[src/rtl/mul_job_sequencer.sv]
// rtl/mul_job_sequencer.sv - operand FIFO, launch/capture FSM and timeout watchdog for a shift-add multiplier
module mul_job_sequencer #(
    parameter int NB      = 15,
    parameter int DEPTH   = 4,
    parameter int TIMEOUT = 2 * NB
) (
    input  logic                    clk,
    input  logic                    rst_n,
    input  logic                    in_valid,
    output logic                    in_ready,
    input  logic [NB-1:0]           in_a,
    input  logic [NB-1:0]           in_b,
    output logic                    out_valid,
    input  logic                    out_ready,
    output logic [2*NB-1:0]         out_product,
    output logic                    out_err,
    output logic                    mult_start,
    output logic [NB-1:0]           mult_a,
    output logic [NB-1:0]           mult_b,
    input  logic [2*NB-1:0]         mult_product,
    input  logic                    mult_ready,
    output logic                    busy,
    output logic [$clog2(DEPTH):0]  count
);

    localparam int AW = $clog2(DEPTH);
    localparam int CW = AW + 1;
    localparam int TW = $clog2(TIMEOUT + 1);
    localparam int PW = 2 * NB;

    typedef enum logic [2:0] {
        S_IDLE,
        S_LAUNCH,
        S_ARM,
        S_WAIT,
        S_OUT
    } state_t;

    state_t          state_q, state_d;
    logic [AW-1:0]   wr_ptr_q, wr_ptr_d;
    logic [AW-1:0]   rd_ptr_q, rd_ptr_d;
    logic [CW-1:0]   count_q, count_d;
    logic [TW-1:0]   timer_q, timer_d;
    logic [NB-1:0]   mult_a_q, mult_a_d;
    logic [NB-1:0]   mult_b_q, mult_b_d;
    logic [PW-1:0]   out_product_q, out_product_d;
    logic            out_valid_q, out_valid_d;
    logic            out_err_q, out_err_d;

    logic [NB-1:0]   mem_a_q [DEPTH];
    logic [NB-1:0]   mem_b_q [DEPTH];

    logic            full;
    logic            push;
    logic            pop;

    // No bypass: a pop in the same cycle never frees a slot for a push while full.
    assign full     = (count_q == CW'(DEPTH));
    assign in_ready = rst_n && !full;
    assign push     = in_valid && in_ready;

    always_comb begin
        state_d       = state_q;
        timer_d       = timer_q;
        out_product_d = out_product_q;
        out_valid_d   = out_valid_q;
        out_err_d     = out_err_q;
        pop           = 1'b0;

        case (state_q)
            S_IDLE: begin
                if (count_q != '0) begin
                    pop     = 1'b1;
                    state_d = S_LAUNCH;
                end
            end
            S_LAUNCH: begin
                state_d = S_ARM;
            end
            S_ARM: begin
                // The multiplier's ready is stale until it has seen the start pulse.
                timer_d = '0;
                state_d = S_WAIT;
            end
            S_WAIT: begin
                timer_d = timer_q + TW'(1);
                if (mult_ready) begin
                    out_product_d = mult_product;
                    out_err_d     = 1'b0;
                    out_valid_d   = 1'b1;
                    state_d       = S_OUT;
                end else if (timer_q == TW'(TIMEOUT - 1)) begin
                    out_product_d = '0;
                    out_err_d     = 1'b1;
                    out_valid_d   = 1'b1;
                    state_d       = S_OUT;
                end
            end
            S_OUT: begin
                if (out_ready) begin
                    out_valid_d = 1'b0;
                    if (count_q != '0) begin
                        pop     = 1'b1;
                        state_d = S_LAUNCH;
                    end else begin
                        state_d = S_IDLE;
                    end
                end
            end
            default: begin
                state_d = S_IDLE;
            end
        endcase
    end

    always_comb begin
        wr_ptr_d = wr_ptr_q;
        rd_ptr_d = rd_ptr_q;
        count_d  = count_q;
        mult_a_d = mult_a_q;
        mult_b_d = mult_b_q;

        if (push) begin
            wr_ptr_d = wr_ptr_q + AW'(1);
        end
        if (pop) begin
            mult_a_d = mem_a_q[rd_ptr_q];
            mult_b_d = mem_b_q[rd_ptr_q];
            rd_ptr_d = rd_ptr_q + AW'(1);
        end

        case ({push, pop})
            2'b10:   count_d = count_q + CW'(1);
            2'b01:   count_d = count_q - CW'(1);
            default: count_d = count_q;
        endcase
    end

    always_ff @(posedge clk) begin
        if (push) begin
            mem_a_q[wr_ptr_q] <= in_a;
            mem_b_q[wr_ptr_q] <= in_b;
        end
    end

    always_ff @(posedge clk) begin
        if (!rst_n) begin
            state_q       <= S_IDLE;
            wr_ptr_q      <= '0;
            rd_ptr_q      <= '0;
            count_q       <= '0;
            timer_q       <= '0;
            mult_a_q      <= '0;
            mult_b_q      <= '0;
            out_product_q <= '0;
            out_valid_q   <= 1'b0;
            out_err_q     <= 1'b0;
        end else begin
            state_q       <= state_d;
            wr_ptr_q      <= wr_ptr_d;
            rd_ptr_q      <= rd_ptr_d;
            count_q       <= count_d;
            timer_q       <= timer_d;
            mult_a_q      <= mult_a_d;
            mult_b_q      <= mult_b_d;
            out_product_q <= out_product_d;
            out_valid_q   <= out_valid_d;
            out_err_q     <= out_err_d;
        end
    end

    assign mult_start  = (state_q == S_LAUNCH);
    assign mult_a      = mult_a_q;
    assign mult_b      = mult_b_q;
    assign out_valid   = out_valid_q;
    assign out_product = out_product_q;
    assign out_err     = out_err_q;
    assign count       = count_q;
    assign busy        = (state_q != S_IDLE) || (count_q != '0);

endmodule

[config.mk]
export PLATFORM = ihp-sg13g2
export DESIGN_NAME = mul_job_sequencer
export DESIGN_NICKNAME = d
export VERILOG_FILES = /design/src/rtl/mul_job_sequencer.sv
export SDC_FILE = /design/constraint.sdc
export NUM_CORES = 1
export LEC_CHECK = 0
export ABC_AREA = 1
export ABC_CLOCK_PERIOD_IN_PS = 1420
export BUFFER_PORTS_ARGS = -buffer_cell sg13g2_buf_4
export CAP_MARGIN = 20
export CORE_ASPECT_RATIO = 0.8
export CORE_MARGIN = 30
export CORE_UTILIZATION = 30
export DETAILED_ROUTE_END_ITERATION = 16
export SETUP_SLACK_MARGIN = 0.2
export SLEW_MARGIN = 20
export SYNTH_ARGS = -nofsm -noshare
export SYNTH_HDL_FRONTEND = slang
export SYNTH_SLANG_ARGS = --single-unit
[constraint.sdc]
create_clock -name clk -period 1.42 [get_ports clk]
set_input_delay 0.071 -clock clk [delete_from_list [all_inputs] [get_ports clk]]
set_output_delay 0.071 -clock clk [all_outputs]
set_load 0.03 [all_outputs]
==> results of run 1 <==
## registers in the layout, indices dropped and copies added (netlist names)
signal and cells:
timer_q 5, out_valid 1, wr_ptr_q 2, rd_ptr_q 2
mult_b 15, mem_b_q 60, state_q 3, mult_a 15
out_product 30, count 3, mem_a_q 60, out_err 1
## worst max-delay path: stages (launching register included)
cell and delay, ps:
dfrbpq_1 210, inv_1 50, nor2_2 90, inv_2 60, nor2_2 120, buf_1 120, nand2_2 60, buf_4 100
buf_1 70, buf_1 100, nand2_2 40, a21oi_2 50
## cell families (layout without fill, tap and decap cells)
group                     Yosys count  in the layout
and+or+nand+nor                   275            275
DFF                               197            197
xor gates and xnor gates            1              1
buffers and inverters             187            506
AOI/OAI and AO/OA                 348            348
other                               1            197
## repair_timing
| item | in CTS | in global routing |
|---|---|---|
| hold buffers | 64 | 0 |
| setup endpoints to repair | 121 | 135 |
| pin swaps | 4 | 11 |
| setup buffers | 4 | 16 |
| gates resized for setup | 11 | 39 |
| hold endpoints to repair | 156 | 0 |
## final cells by class
| cell class | instances | area (um2) |
|---|---|---|
| clock inverters | 5 | 27.2 |
| fillers | 3436 | 32700 |
| tie cells | 197 | 1430 |
| flip-flops and latches | 197 | 9660 |
| clock buffers | 49 | 1500 |
| multi-input cells | 624 | 5580 |
| inverters | 111 | 613 |
| repair buffers | 341 | 4450 |
## metal layers
layer	track usage (%)	wire [um]	vias up
Metal1	-	-	4301
Metal2	13.1	20000	3544
Metal3	8.56	15800	103
Metal4	0.0922	717	2
Metal5	0	42	-
## cell usage in the layout (no fill, tap or decap)
master / netlist / routed
a21oi_1: 72 / 72
a21oi_2: 30 / 30
a22oi_1: 1 / 1
and2_1: 1 / 1
buf_1: 23 / 83
buf_16: 3 / 16
buf_2: 13 / 28
buf_4: 31 / 151
buf_8: 6 / 48
dfrbpq_1: 197 / 194
dfrbpq_2: 0 / 3
dlygate4sd3_1: 0 / 64
inv_1: 108 / 111
inv_2: 3 / 5
nand2_1: 141 / 138
nand2_2: 30 / 33
nand2b_1: 1 / 1
nand3_1: 41 / 41
nand4_1: 1 / 1
nor2_1: 43 / 42
nor2_2: 4 / 5
nor2b_1: 4 / 4
nor2b_2: 1 / 1
nor3_1: 7 / 7
nor4_1: 1 / 1
o21ai_1: 245 / 245
tiehi: 1 / 197
xnor2_1: 1 / 1
## where the power goes
| group | switching, mW | total [mW] | internal, mW |
|---|---|---|---|
| Combinational | 2.78 | 4.86 | 2.08 |
| Clock | 1.73 | 5.09 | 3.36 |
| Sequential | 0.588 | 10.3 | 9.74 |
## worst paths after layout
kind	startpoint	to	slack, ps	depth (start not counted)
worst min-delay path	mult_product[28]	out_product[28]$_SDFFE_PN0P_	270	4
worst max register to register	state_q[1]$_SDFFE_PN0P_	out_product[19]$_SDFFE_PN0P_	230	11
worst min register to register	mem_a_q[0][7]$_DFFE_PP_	mem_a_q[0][7]$_DFFE_PP_	290	2
worst max-delay path	state_q[1]$_SDFFE_PN0P_	out_product[19]$_SDFFE_PN0P_	230	11
## per-stage QoR
stage                     power (mW)  instance area, um2  hold slack [ps]  utilization (%)  std cells
after floorplan                 13.2               18300              192                -       1205
after global placement          14.9               20300              264             36.3       1386
after detailed placement        15.0               20300              268             36.3       1386
after CTS                       20.3               22900              238             41.0       1508
after global routing            21.2               23300              240             41.5       1524
final                           20.3               23300              272             41.5       1524
==> flow_summary.yaml, run 1 <==
clock_tree:
  cts_sinks: 197
  cts_inserted_buffers: 49
  clk_pin_slew_ps: 30
  clockBufferDepth: 3
  clock_latency_ps: 380
  cts_root_buf: "buf_8"
  tritoncts: "done"
  cts_htree_levels: 5
timing:
  setup_viol: 0
  fin_skew_ps: 6.86
  drv_slew: 0
  fin_crit_ps: 1190
  setup-tns-final_ps: 0
  rsz0062_at_grt: "yes"
  tightest_slew_ps: 241
  timing.slew.headroom_pct: 90.4
  fin_ws_ps: 233
  period_share_pct: 83.6
  drv_fanout: 1
  hold_violations: 0
  max_freq_mhz: 843
layout:
  num-nets-final: 1586
  antenna_cells: 0
  area_growth_pct: 38.1
  layout-drive-gt1-share_pct: 21.0
floorplan:
  die_area_um2: 88400
  die_w_um: 325
  initial_core_util_pct: 30.1
  chipHeight_um: 272
  core_um2: 56000
  ios: 133
  tap_cells: 0
  rows: 56
detailed_routing:
  final_antenna_net_count: 0
  vias: 7950
  viasPerCell: 5.22
  avgRoutedWirePerCell_um: 23.9
  initialDrtViolationCount: 316
  drc: 0
  drtPass1Iterations: 4
  wirelength_mm: 36.5
job:
  maxCapViolCount: 0
place:
  dp_hpwl_mm: 27.9
  place_congestion: 0.496
  pre_cts_ws_ps: 59.7
  port_buffers: 132
synth:
  synth_area_leaders: "dfrbpq_1 (57%), o21ai_1 (13%), nand2_1 (6.1%)"
  synthMuxAreaShare_pct: 0
  synth_top_area_share_pct: 57.3
  synthFlopType: "dfrbpq_1"
  yosysMostFrequentCell: "o21ai_1"
  yosys.area_share.simple_pct: 13.2
  synth_top_area_cell: "dfrbpq_1"
  synth_compound_area_share_pct: 19.7
  synth_seq_cells: 197
  synth_comb_area_leader: "compound AO/OA/AOI/OAI gates"
  seq_area_frac_synth_pct: 57.3
  synth_xor_xnor_area_share_pct: 0.0862
  syn_inst: 1009
  synth.avg_cell_area_um2: 16.7
  synth.distinct_cells: 26
  netlist_area_um2: 16800
  yosysWarnings: 1
  synthTopCellsByCount: "o21ai_1 (245), dfrbpq_1 (197), nand2_1 (141), inv_1 (108), a21oi_1 (72)"
power_and_ir_drop:
  ir_drop_mv: 18.7
  powerDensity_nw_per_um2: 871
  p_leak_nw: 2200
outcome:
  violations: "max-fanout violations"
  status: "finished, violations left"
global_routing:
  antenna_found_initial: 0
  grt_max_degree: 17
  grt.total_usage_pct: 5.32
  overflow: 0
  grt_pass1_wl_mm: 55.2
  grt_pass1_vias: 8189
worst_setup_path:
  critPathRequiredTime_ps: 1670
  arrival_ps: 1440
  end_kind: "flop"
  crit_fanout: 6
  startpoint_type: "flop"
  crit_type: "reg2reg"
worst_hold_path:
  hold_path.class: "in2reg"
Note: power is estimated with default switching activity, not from simulation.
==> run 2, diff against run 1 <==
--- a/config.mk
+++ b/config.mk
@@ -6,7 +6,7 @@
 export NUM_CORES = 1
 export LEC_CHECK = 0
 export ABC_AREA = 1
-export ABC_CLOCK_PERIOD_IN_PS = 1420
+export ABC_CLOCK_PERIOD_IN_PS = 1050
 export BUFFER_PORTS_ARGS = -buffer_cell sg13g2_buf_4
 export CAP_MARGIN = 20
 export CORE_ASPECT_RATIO = 0.8
==> constraint.sdc (replaced) <==
create_clock -name clk -period 1.05 [get_ports clk]
set_input_delay 0.0525 -clock clk [delete_from_list [all_inputs] [get_ports clk]]
set_output_delay 0.0525 -clock clk [all_outputs]
set_load 0.03 [all_outputs]
==> flow_summary.yaml, run 2 (synthesized netlist as in run 1, its figures left out) <==
clock_tree:
  cts_inserted_buffers: 49
  cts_root_buf: "buf_8"
  tritoncts: "done"
  clk_pin_slew_ps: 30
  clockBufferDepth: 3
  cts_htree_levels: 5
  clock_latency_ps: 380
  cts_sinks: 197
detailed_routing:
  wl_metal2_mm: 21.3
  initialDrtViolationCount: 299
  wl_metal3_mm: 17.0
  vias: 8154
  final_antenna_net_count: 0
  drtPass1Iterations: 4
  metal4_length_um: 427
  wirelength_mm: 38.6
  viasPerCell: 5.16
  avgRoutedWirePerCell_um: 24.4
  drc: 0
place:
  dp_cells: 1386
  dp_hpwl_mm: 27.2
  post_dp_cell_area_um2: 20700
  place_congestion: 0.541
  pre_cts_ws_ps: -40.5
  port_buffers: 132
worst_setup_path:
  crit_slowest_cell: "dfrbpq_2"
  crit_chain: "inv_2, buf_1, buf_1, buf_2, buf_1, buf_1, buf_1, buf_1, buf_1, buf_2, nand3_1, nand2_1, nor2b_1"
  end_kind: "flop"
  crit_type: "reg2reg"
  arrival_ps: 1370
  crit_buf_inv: 10
  crit_fanout: 4
  critPathRequiredTime_ps: 1310
  path_common_cell: "buf_1"
  slowest_delay_ps: 210
  startpoint_type: "flop"
  cpLargestDelayFamily: "buffers and inverters"
layout:
  area_growth_pct: 57.4
  final_common_cell: "o21ai_1"
  mostFrequentLayoutCells: "o21ai_1 (245), tiehi (197), dfrbpq_1 (188)"
  antenna_cells: 0
  num-nets-final: 1642
  layout-drive-gt1-share_pct: 30.5
  layoutNonFillerInstCount: 1581
  design_area_um2: 26500
timing:
  drv_slew: 0
  fin_ws_ps: -66.6
  rsz0062_at_grt: "yes"
  tightest_slew_ps: 182
  timing.slew.headroom_pct: 92.8
  hold_violations: 0
  setup_viol: 93
  fin_skew_ps: 6.76
  max_freq_mhz: 896
  period_share_pct: 106
  fin_crit_ps: 1120
  drv_fanout: 1
floorplan:
  die_w_um: 325
  initial_core_util_pct: 30.1
  ios: 133
  rows: 56
  die_area_um2: 88400
  chipHeight_um: 272
  tap_cells: 0
  core_um2: 56000
power_and_ir_drop:
  p_total_mw: 30.5
  powerDensity_nw_per_um2: 1150
  ir_drop_mv: 52.1
  p_leak_nw: 2100
outcome:
  violations: "max-fanout violations, negative setup slack"
  status: "finished, violations left"
global_routing:
  grt.total_usage_pct: 5.61
  grt_max_degree: 17
  grt_pass1_vias: 8624
  grt_pass1_wl_mm: 58.4
  antenna_found_initial: 0
  overflow: 0
worst_hold_path:
  hold_path.class: "in2reg"
job:
  maxCapViolCount: 0
run 2: cell types whose count changed in the layout (fill, tap and decap cells not counted), moves of 13 or more:
cell,before,now
buf_4,151,135
nand2_1,138,82
buf_16,16,71
buf_1,83,70
nand2_2,33,89
buf_8,48,76
run 2: worst paths after layout:
| path | end | start | cells after the start | slack [ps] |
|---|---|---|---|---|
| worst max-delay path | count[2]$_SDFFE_PN0P_ | count[2]$_SDFFE_PN0P_ | 13 | -70 |
| worst min-delay path | mult_b[10]$_SDFFE_PN0P_ | rst_n | 5 | 100 |
| worst max register to register | count[2]$_SDFFE_PN0P_ | count[2]$_SDFFE_PN0P_ | 13 | -70 |
| worst min register to register | mem_a_q[2][5]$_DFFE_PP_ | mem_a_q[2][5]$_DFFE_PP_ | 2 | 280 |
run 2: metrics by stage:
step | hold WS (ps) | TNS (ps) | util [%]
2_1_floorplan | 173 | 0 | -
3_3_place_gp | 241 | -34.9 | 36.9
3_5_place_dp | 245 | -389 | 36.9
4_1_cts | 62.3 | -90.7 | 45.5
5_1_grt | 93.8 | -14020 | 47.4
6_report | 97.2 | -1600 | 47.4
run 2: routing by layer:
layer | track usage, % | up-vias | share of wire (%)
Metal1 | - | 4421 | -
Metal2 | 13.6 | 3642 | 55
Metal3 | 9.27 | 91 | 44
Metal4 | 0.0485 | 0 | 1.1
Metal5 | 0 | - | 0
run 2: worst reg2reg max path, stage by stage (launching register included):
cell	delay, ps
dfrbpq_2	210
inv_2	40
buf_1	60
buf_1	70
buf_2	80
buf_1	70
buf_1	70
buf_1	60
buf_1	60
buf_1	60
buf_2	70
nand3_1	40
nand2_1	50
nor2b_1	50
run 2: what timing repair did:
action / CTS / global route
pin swaps: 50 / 33
setup endpoints to repair: 199 / 204
setup buffers: 54 / 21
endpoints found under the hold margin: 156 / 0
hold buffers: 65 / 0
resized for setup: 211 / 94
gates cloned: 0 / 0
run 2: cell type report:
type / instances / area (um2)
clock inverter: 5 / 27.2
sequential: 197 / 9670
inverter: 111 / 660
timing repair buffer: 397 / 7300
multi-input combinational: 624 / 5920
clock buffer: 50 / 1510
tie: 197 / 1430
fill: 3127 / 29500
run 2: power by group:
part,switching (mW),internal [mW]
Combinational,4.40,5.10
Sequential,0.858,13.2
Clock,2.38,4.55
==> run 3, diff against run 2 <==
--- a/config.mk
+++ b/config.mk
@@ -7,12 +7,15 @@
 export LEC_CHECK = 0
 export ABC_AREA = 1
 export ABC_CLOCK_PERIOD_IN_PS = 1050
-export BUFFER_PORTS_ARGS = -buffer_cell sg13g2_buf_4
+export BUFFER_PORTS_ARGS = -buffer_cell sg13g2_buf_2
 export CAP_MARGIN = 20
+export CELL_PAD_IN_SITES_DETAIL_PLACEMENT = 1
+export CELL_PAD_IN_SITES_GLOBAL_PLACEMENT = 1
 export CORE_ASPECT_RATIO = 0.8
 export CORE_MARGIN = 30
 export CORE_UTILIZATION = 30
 export DETAILED_ROUTE_END_ITERATION = 16
+export PLACE_DENSITY_LB_ADDON = 0.1
 export SETUP_SLACK_MARGIN = 0.2
 export SLEW_MARGIN = 20
 export SYNTH_ARGS = -nofsm -noshare
==> flow_summary.yaml, run 3 (synthesized netlist as in run 1, its figures left out) <==
clock_tree:
  tritoncts: "done"
  cts_root_buf: "buf_8"
  cts_htree_levels: 5
  clk_pin_slew_ps: 30
  cts_inserted_buffers: 49
  clock_latency_ps: 380
  clockBufferDepth: 3
  cts_sinks: 197
job:
  maxCapViolCount: 0
floorplan:
  ios: 133
  tap_cells: 0
  initial_core_util_pct: 30.1
  die_area_um2: 88400
  rows: 56
  die_w_um: 325
  chipHeight_um: 272
  core_um2: 56000
layout:
  num-nets-final: 1641
  layout-drive-gt1-share_pct: 28.0
  area_growth_pct: 46.8
  design_area_um2: 24700
  layoutNonFillerInstCount: 1580
  antenna_cells: 0
  final_common_cell: "o21ai_1"
  mostFrequentLayoutCells: "o21ai_1 (245), tiehi (197), dfrbpq_1 (188)"
  fill_cells: 3790
worst_setup_path:
  reg2reg_depth: 8
  crit_type: "reg2reg"
  crit_chain: "nor2_2, nand2_2, nand3_1, nor2_2, nand2_2, buf_8, buf_8, o21ai_1"
  end_kind: "flop"
  crit_slowest_cell: "dfrbpq_2"
  slowest_delay_ps: 190
  startpoint_type: "flop"
  arrival_ps: 1340
  crit_fanout: 6
  r2r_slack_ps: -50
  critPathRequiredTime_ps: 1290
  rr_startpoint: "count[0]$_SDFFE_PN0P_"
  r2r-end: "mem_b_q[1][2]$_DFFE_PP_"
timing:
  fin_crit_ps: 1100
  rsz0062_at_grt: "yes"
  setup_viol: 119
  max_freq_mhz: 908
  period_share_pct: 105
  fin_ws_ps: -51.6
  fin_skew_ps: 6.06
  timing.slew.headroom_pct: 92.1
  drv_slew: 0
  hold_violations: 0
  drv_fanout: 1
  tightest_slew_ps: 198
detailed_routing:
  initialDrtViolationCount: 273
  wirelength_mm: 39.0
  avgRoutedWirePerCell_um: 24.7
  wl_metal2_mm: 21.0
  metal4_length_um: 45
  wl_metal3_mm: 18.0
  drc: 0
  vias: 8004
  viasPerCell: 5.07
  drtPass1Iterations: 4
  final_antenna_net_count: 0
global_routing:
  grt.total_usage_pct: 5.83
  antenna_found_initial: 0
  grt_pass1_wl_mm: 60.4
  grt_pass1_vias: 9038
  grt_max_degree: 17
  overflow: 0
place:
  dp_cells: 1412
  pre_cts_ws_ps: -164
  place_congestion: 0.511
  post_dp_cell_area_um2: 20500
  dp_hpwl_mm: 28.9
  port_buffers: 132
outcome:
  violations: "max-fanout violations, negative setup slack"
  status: "finished, violations left"
worst_hold_path:
  hold_end: "wr_ptr_q[0]$_SDFFE_PN0P_"
  hp-start: "in_valid"
  hold_path.class: "in2reg"
  hold_depth: 5
power_and_ir_drop:
  powerDensity_nw_per_um2: 1160
  p_total_mw: 28.7
  p_leak_nw: 2020
  ir_drop_mv: 61.5
==> run 3: cell count changes in the layout (fill, tap and decap cells not counted), sizes merged <==
cell,previous run,this run
dlygate4sd3,65,64
==> run 3: final cells by class <==
| cell class | count | area (um2) | area share (%) |
|---|---|---|---|
| Clock buffer | 50 | 1510 | 6.11 |
| Clock inverter | 5 | 27.2 | 0.110 |
| Inverter | 111 | 653 | 2.64 |
| Multi-Input combinational cell | 624 | 5760 | 23.3 |
| Sequential cell | 197 | 9670 | 39.1 |
| Tie cell | 197 | 1430 | 5.78 |
| Timing Repair Buffer | 396 | 5670 | 22.9 |
==> run 3: worst max-delay path by stage <==
stage                                    to  cells past startpoint  slack (ps)                    start
6_report            mem_b_q[1][2]$_DFFE_PP_                      8         -50    count[0]$_SDFFE_PN0P_
5_1_grt             mem_a_q[1][5]$_DFFE_PP_                      8        -190    count[0]$_SDFFE_PN0P_
4_1_cts             mem_a_q[1][5]$_DFFE_PP_                      8         -80    count[0]$_SDFFE_PN0P_
3_5_place_dp        mem_b_q[1][4]$_DFFE_PP_                      8        -160    count[0]$_SDFFE_PN0P_
3_3_place_gp        mem_b_q[1][3]$_DFFE_PP_                      9        -130    count[0]$_SDFFE_PN0P_
2_1_floorplan  out_product[23]$_SDFFE_PN0P_                      9          40  state_q[2]$_SDFFE_PN0P_
==> run 3: stage by stage <==
stage	TNS, ps	util, %	hold slack [ps]
3_5_place_dp	-12210	36.6	249
5_1_grt	-18760	44.2	49.5
6_report	-2880	44.2	60.2
2_1_floorplan	0	-	173
3_3_place_gp	-7600	36.6	240
4_1_cts	-4490	43.5	-41.9
==> run 3: repair_timing <==
action | in CTS | in global routing
endpoints found under the hold margin | 156 | 0
setup buffers | 36 | 13
gates resized for setup | 128 | 44
setup endpoints to repair | 200 | 204
pin swaps | 33 | 25
hold buffers | 64 | 0
==> run 3: report_power, final <==
| group | total [mW] | internal (mW) | switching, mW |
|---|---|---|---|
| Clock | 6.95 | 4.55 | 2.40 |
| Sequential | 13.9 | 13.2 | 0.748 |
| Combinational | 7.86 | 3.72 | 4.14 |
| Total | 28.7 | 21.4 | 7.29 |
==> run 3: critical path: cells and delay by family, from the launching register on <==
family          cells  cell delay, ps
buf+inv             2             210
compound gates      1              90
flops               1             190
simple gates        5             470
==> run 3: metal layers <==
metal	share of wire, %	global-route usage (%)
Metal5	0	0
Metal4	0.12	0
Metal3	46	9.96
Metal2	54	13.8
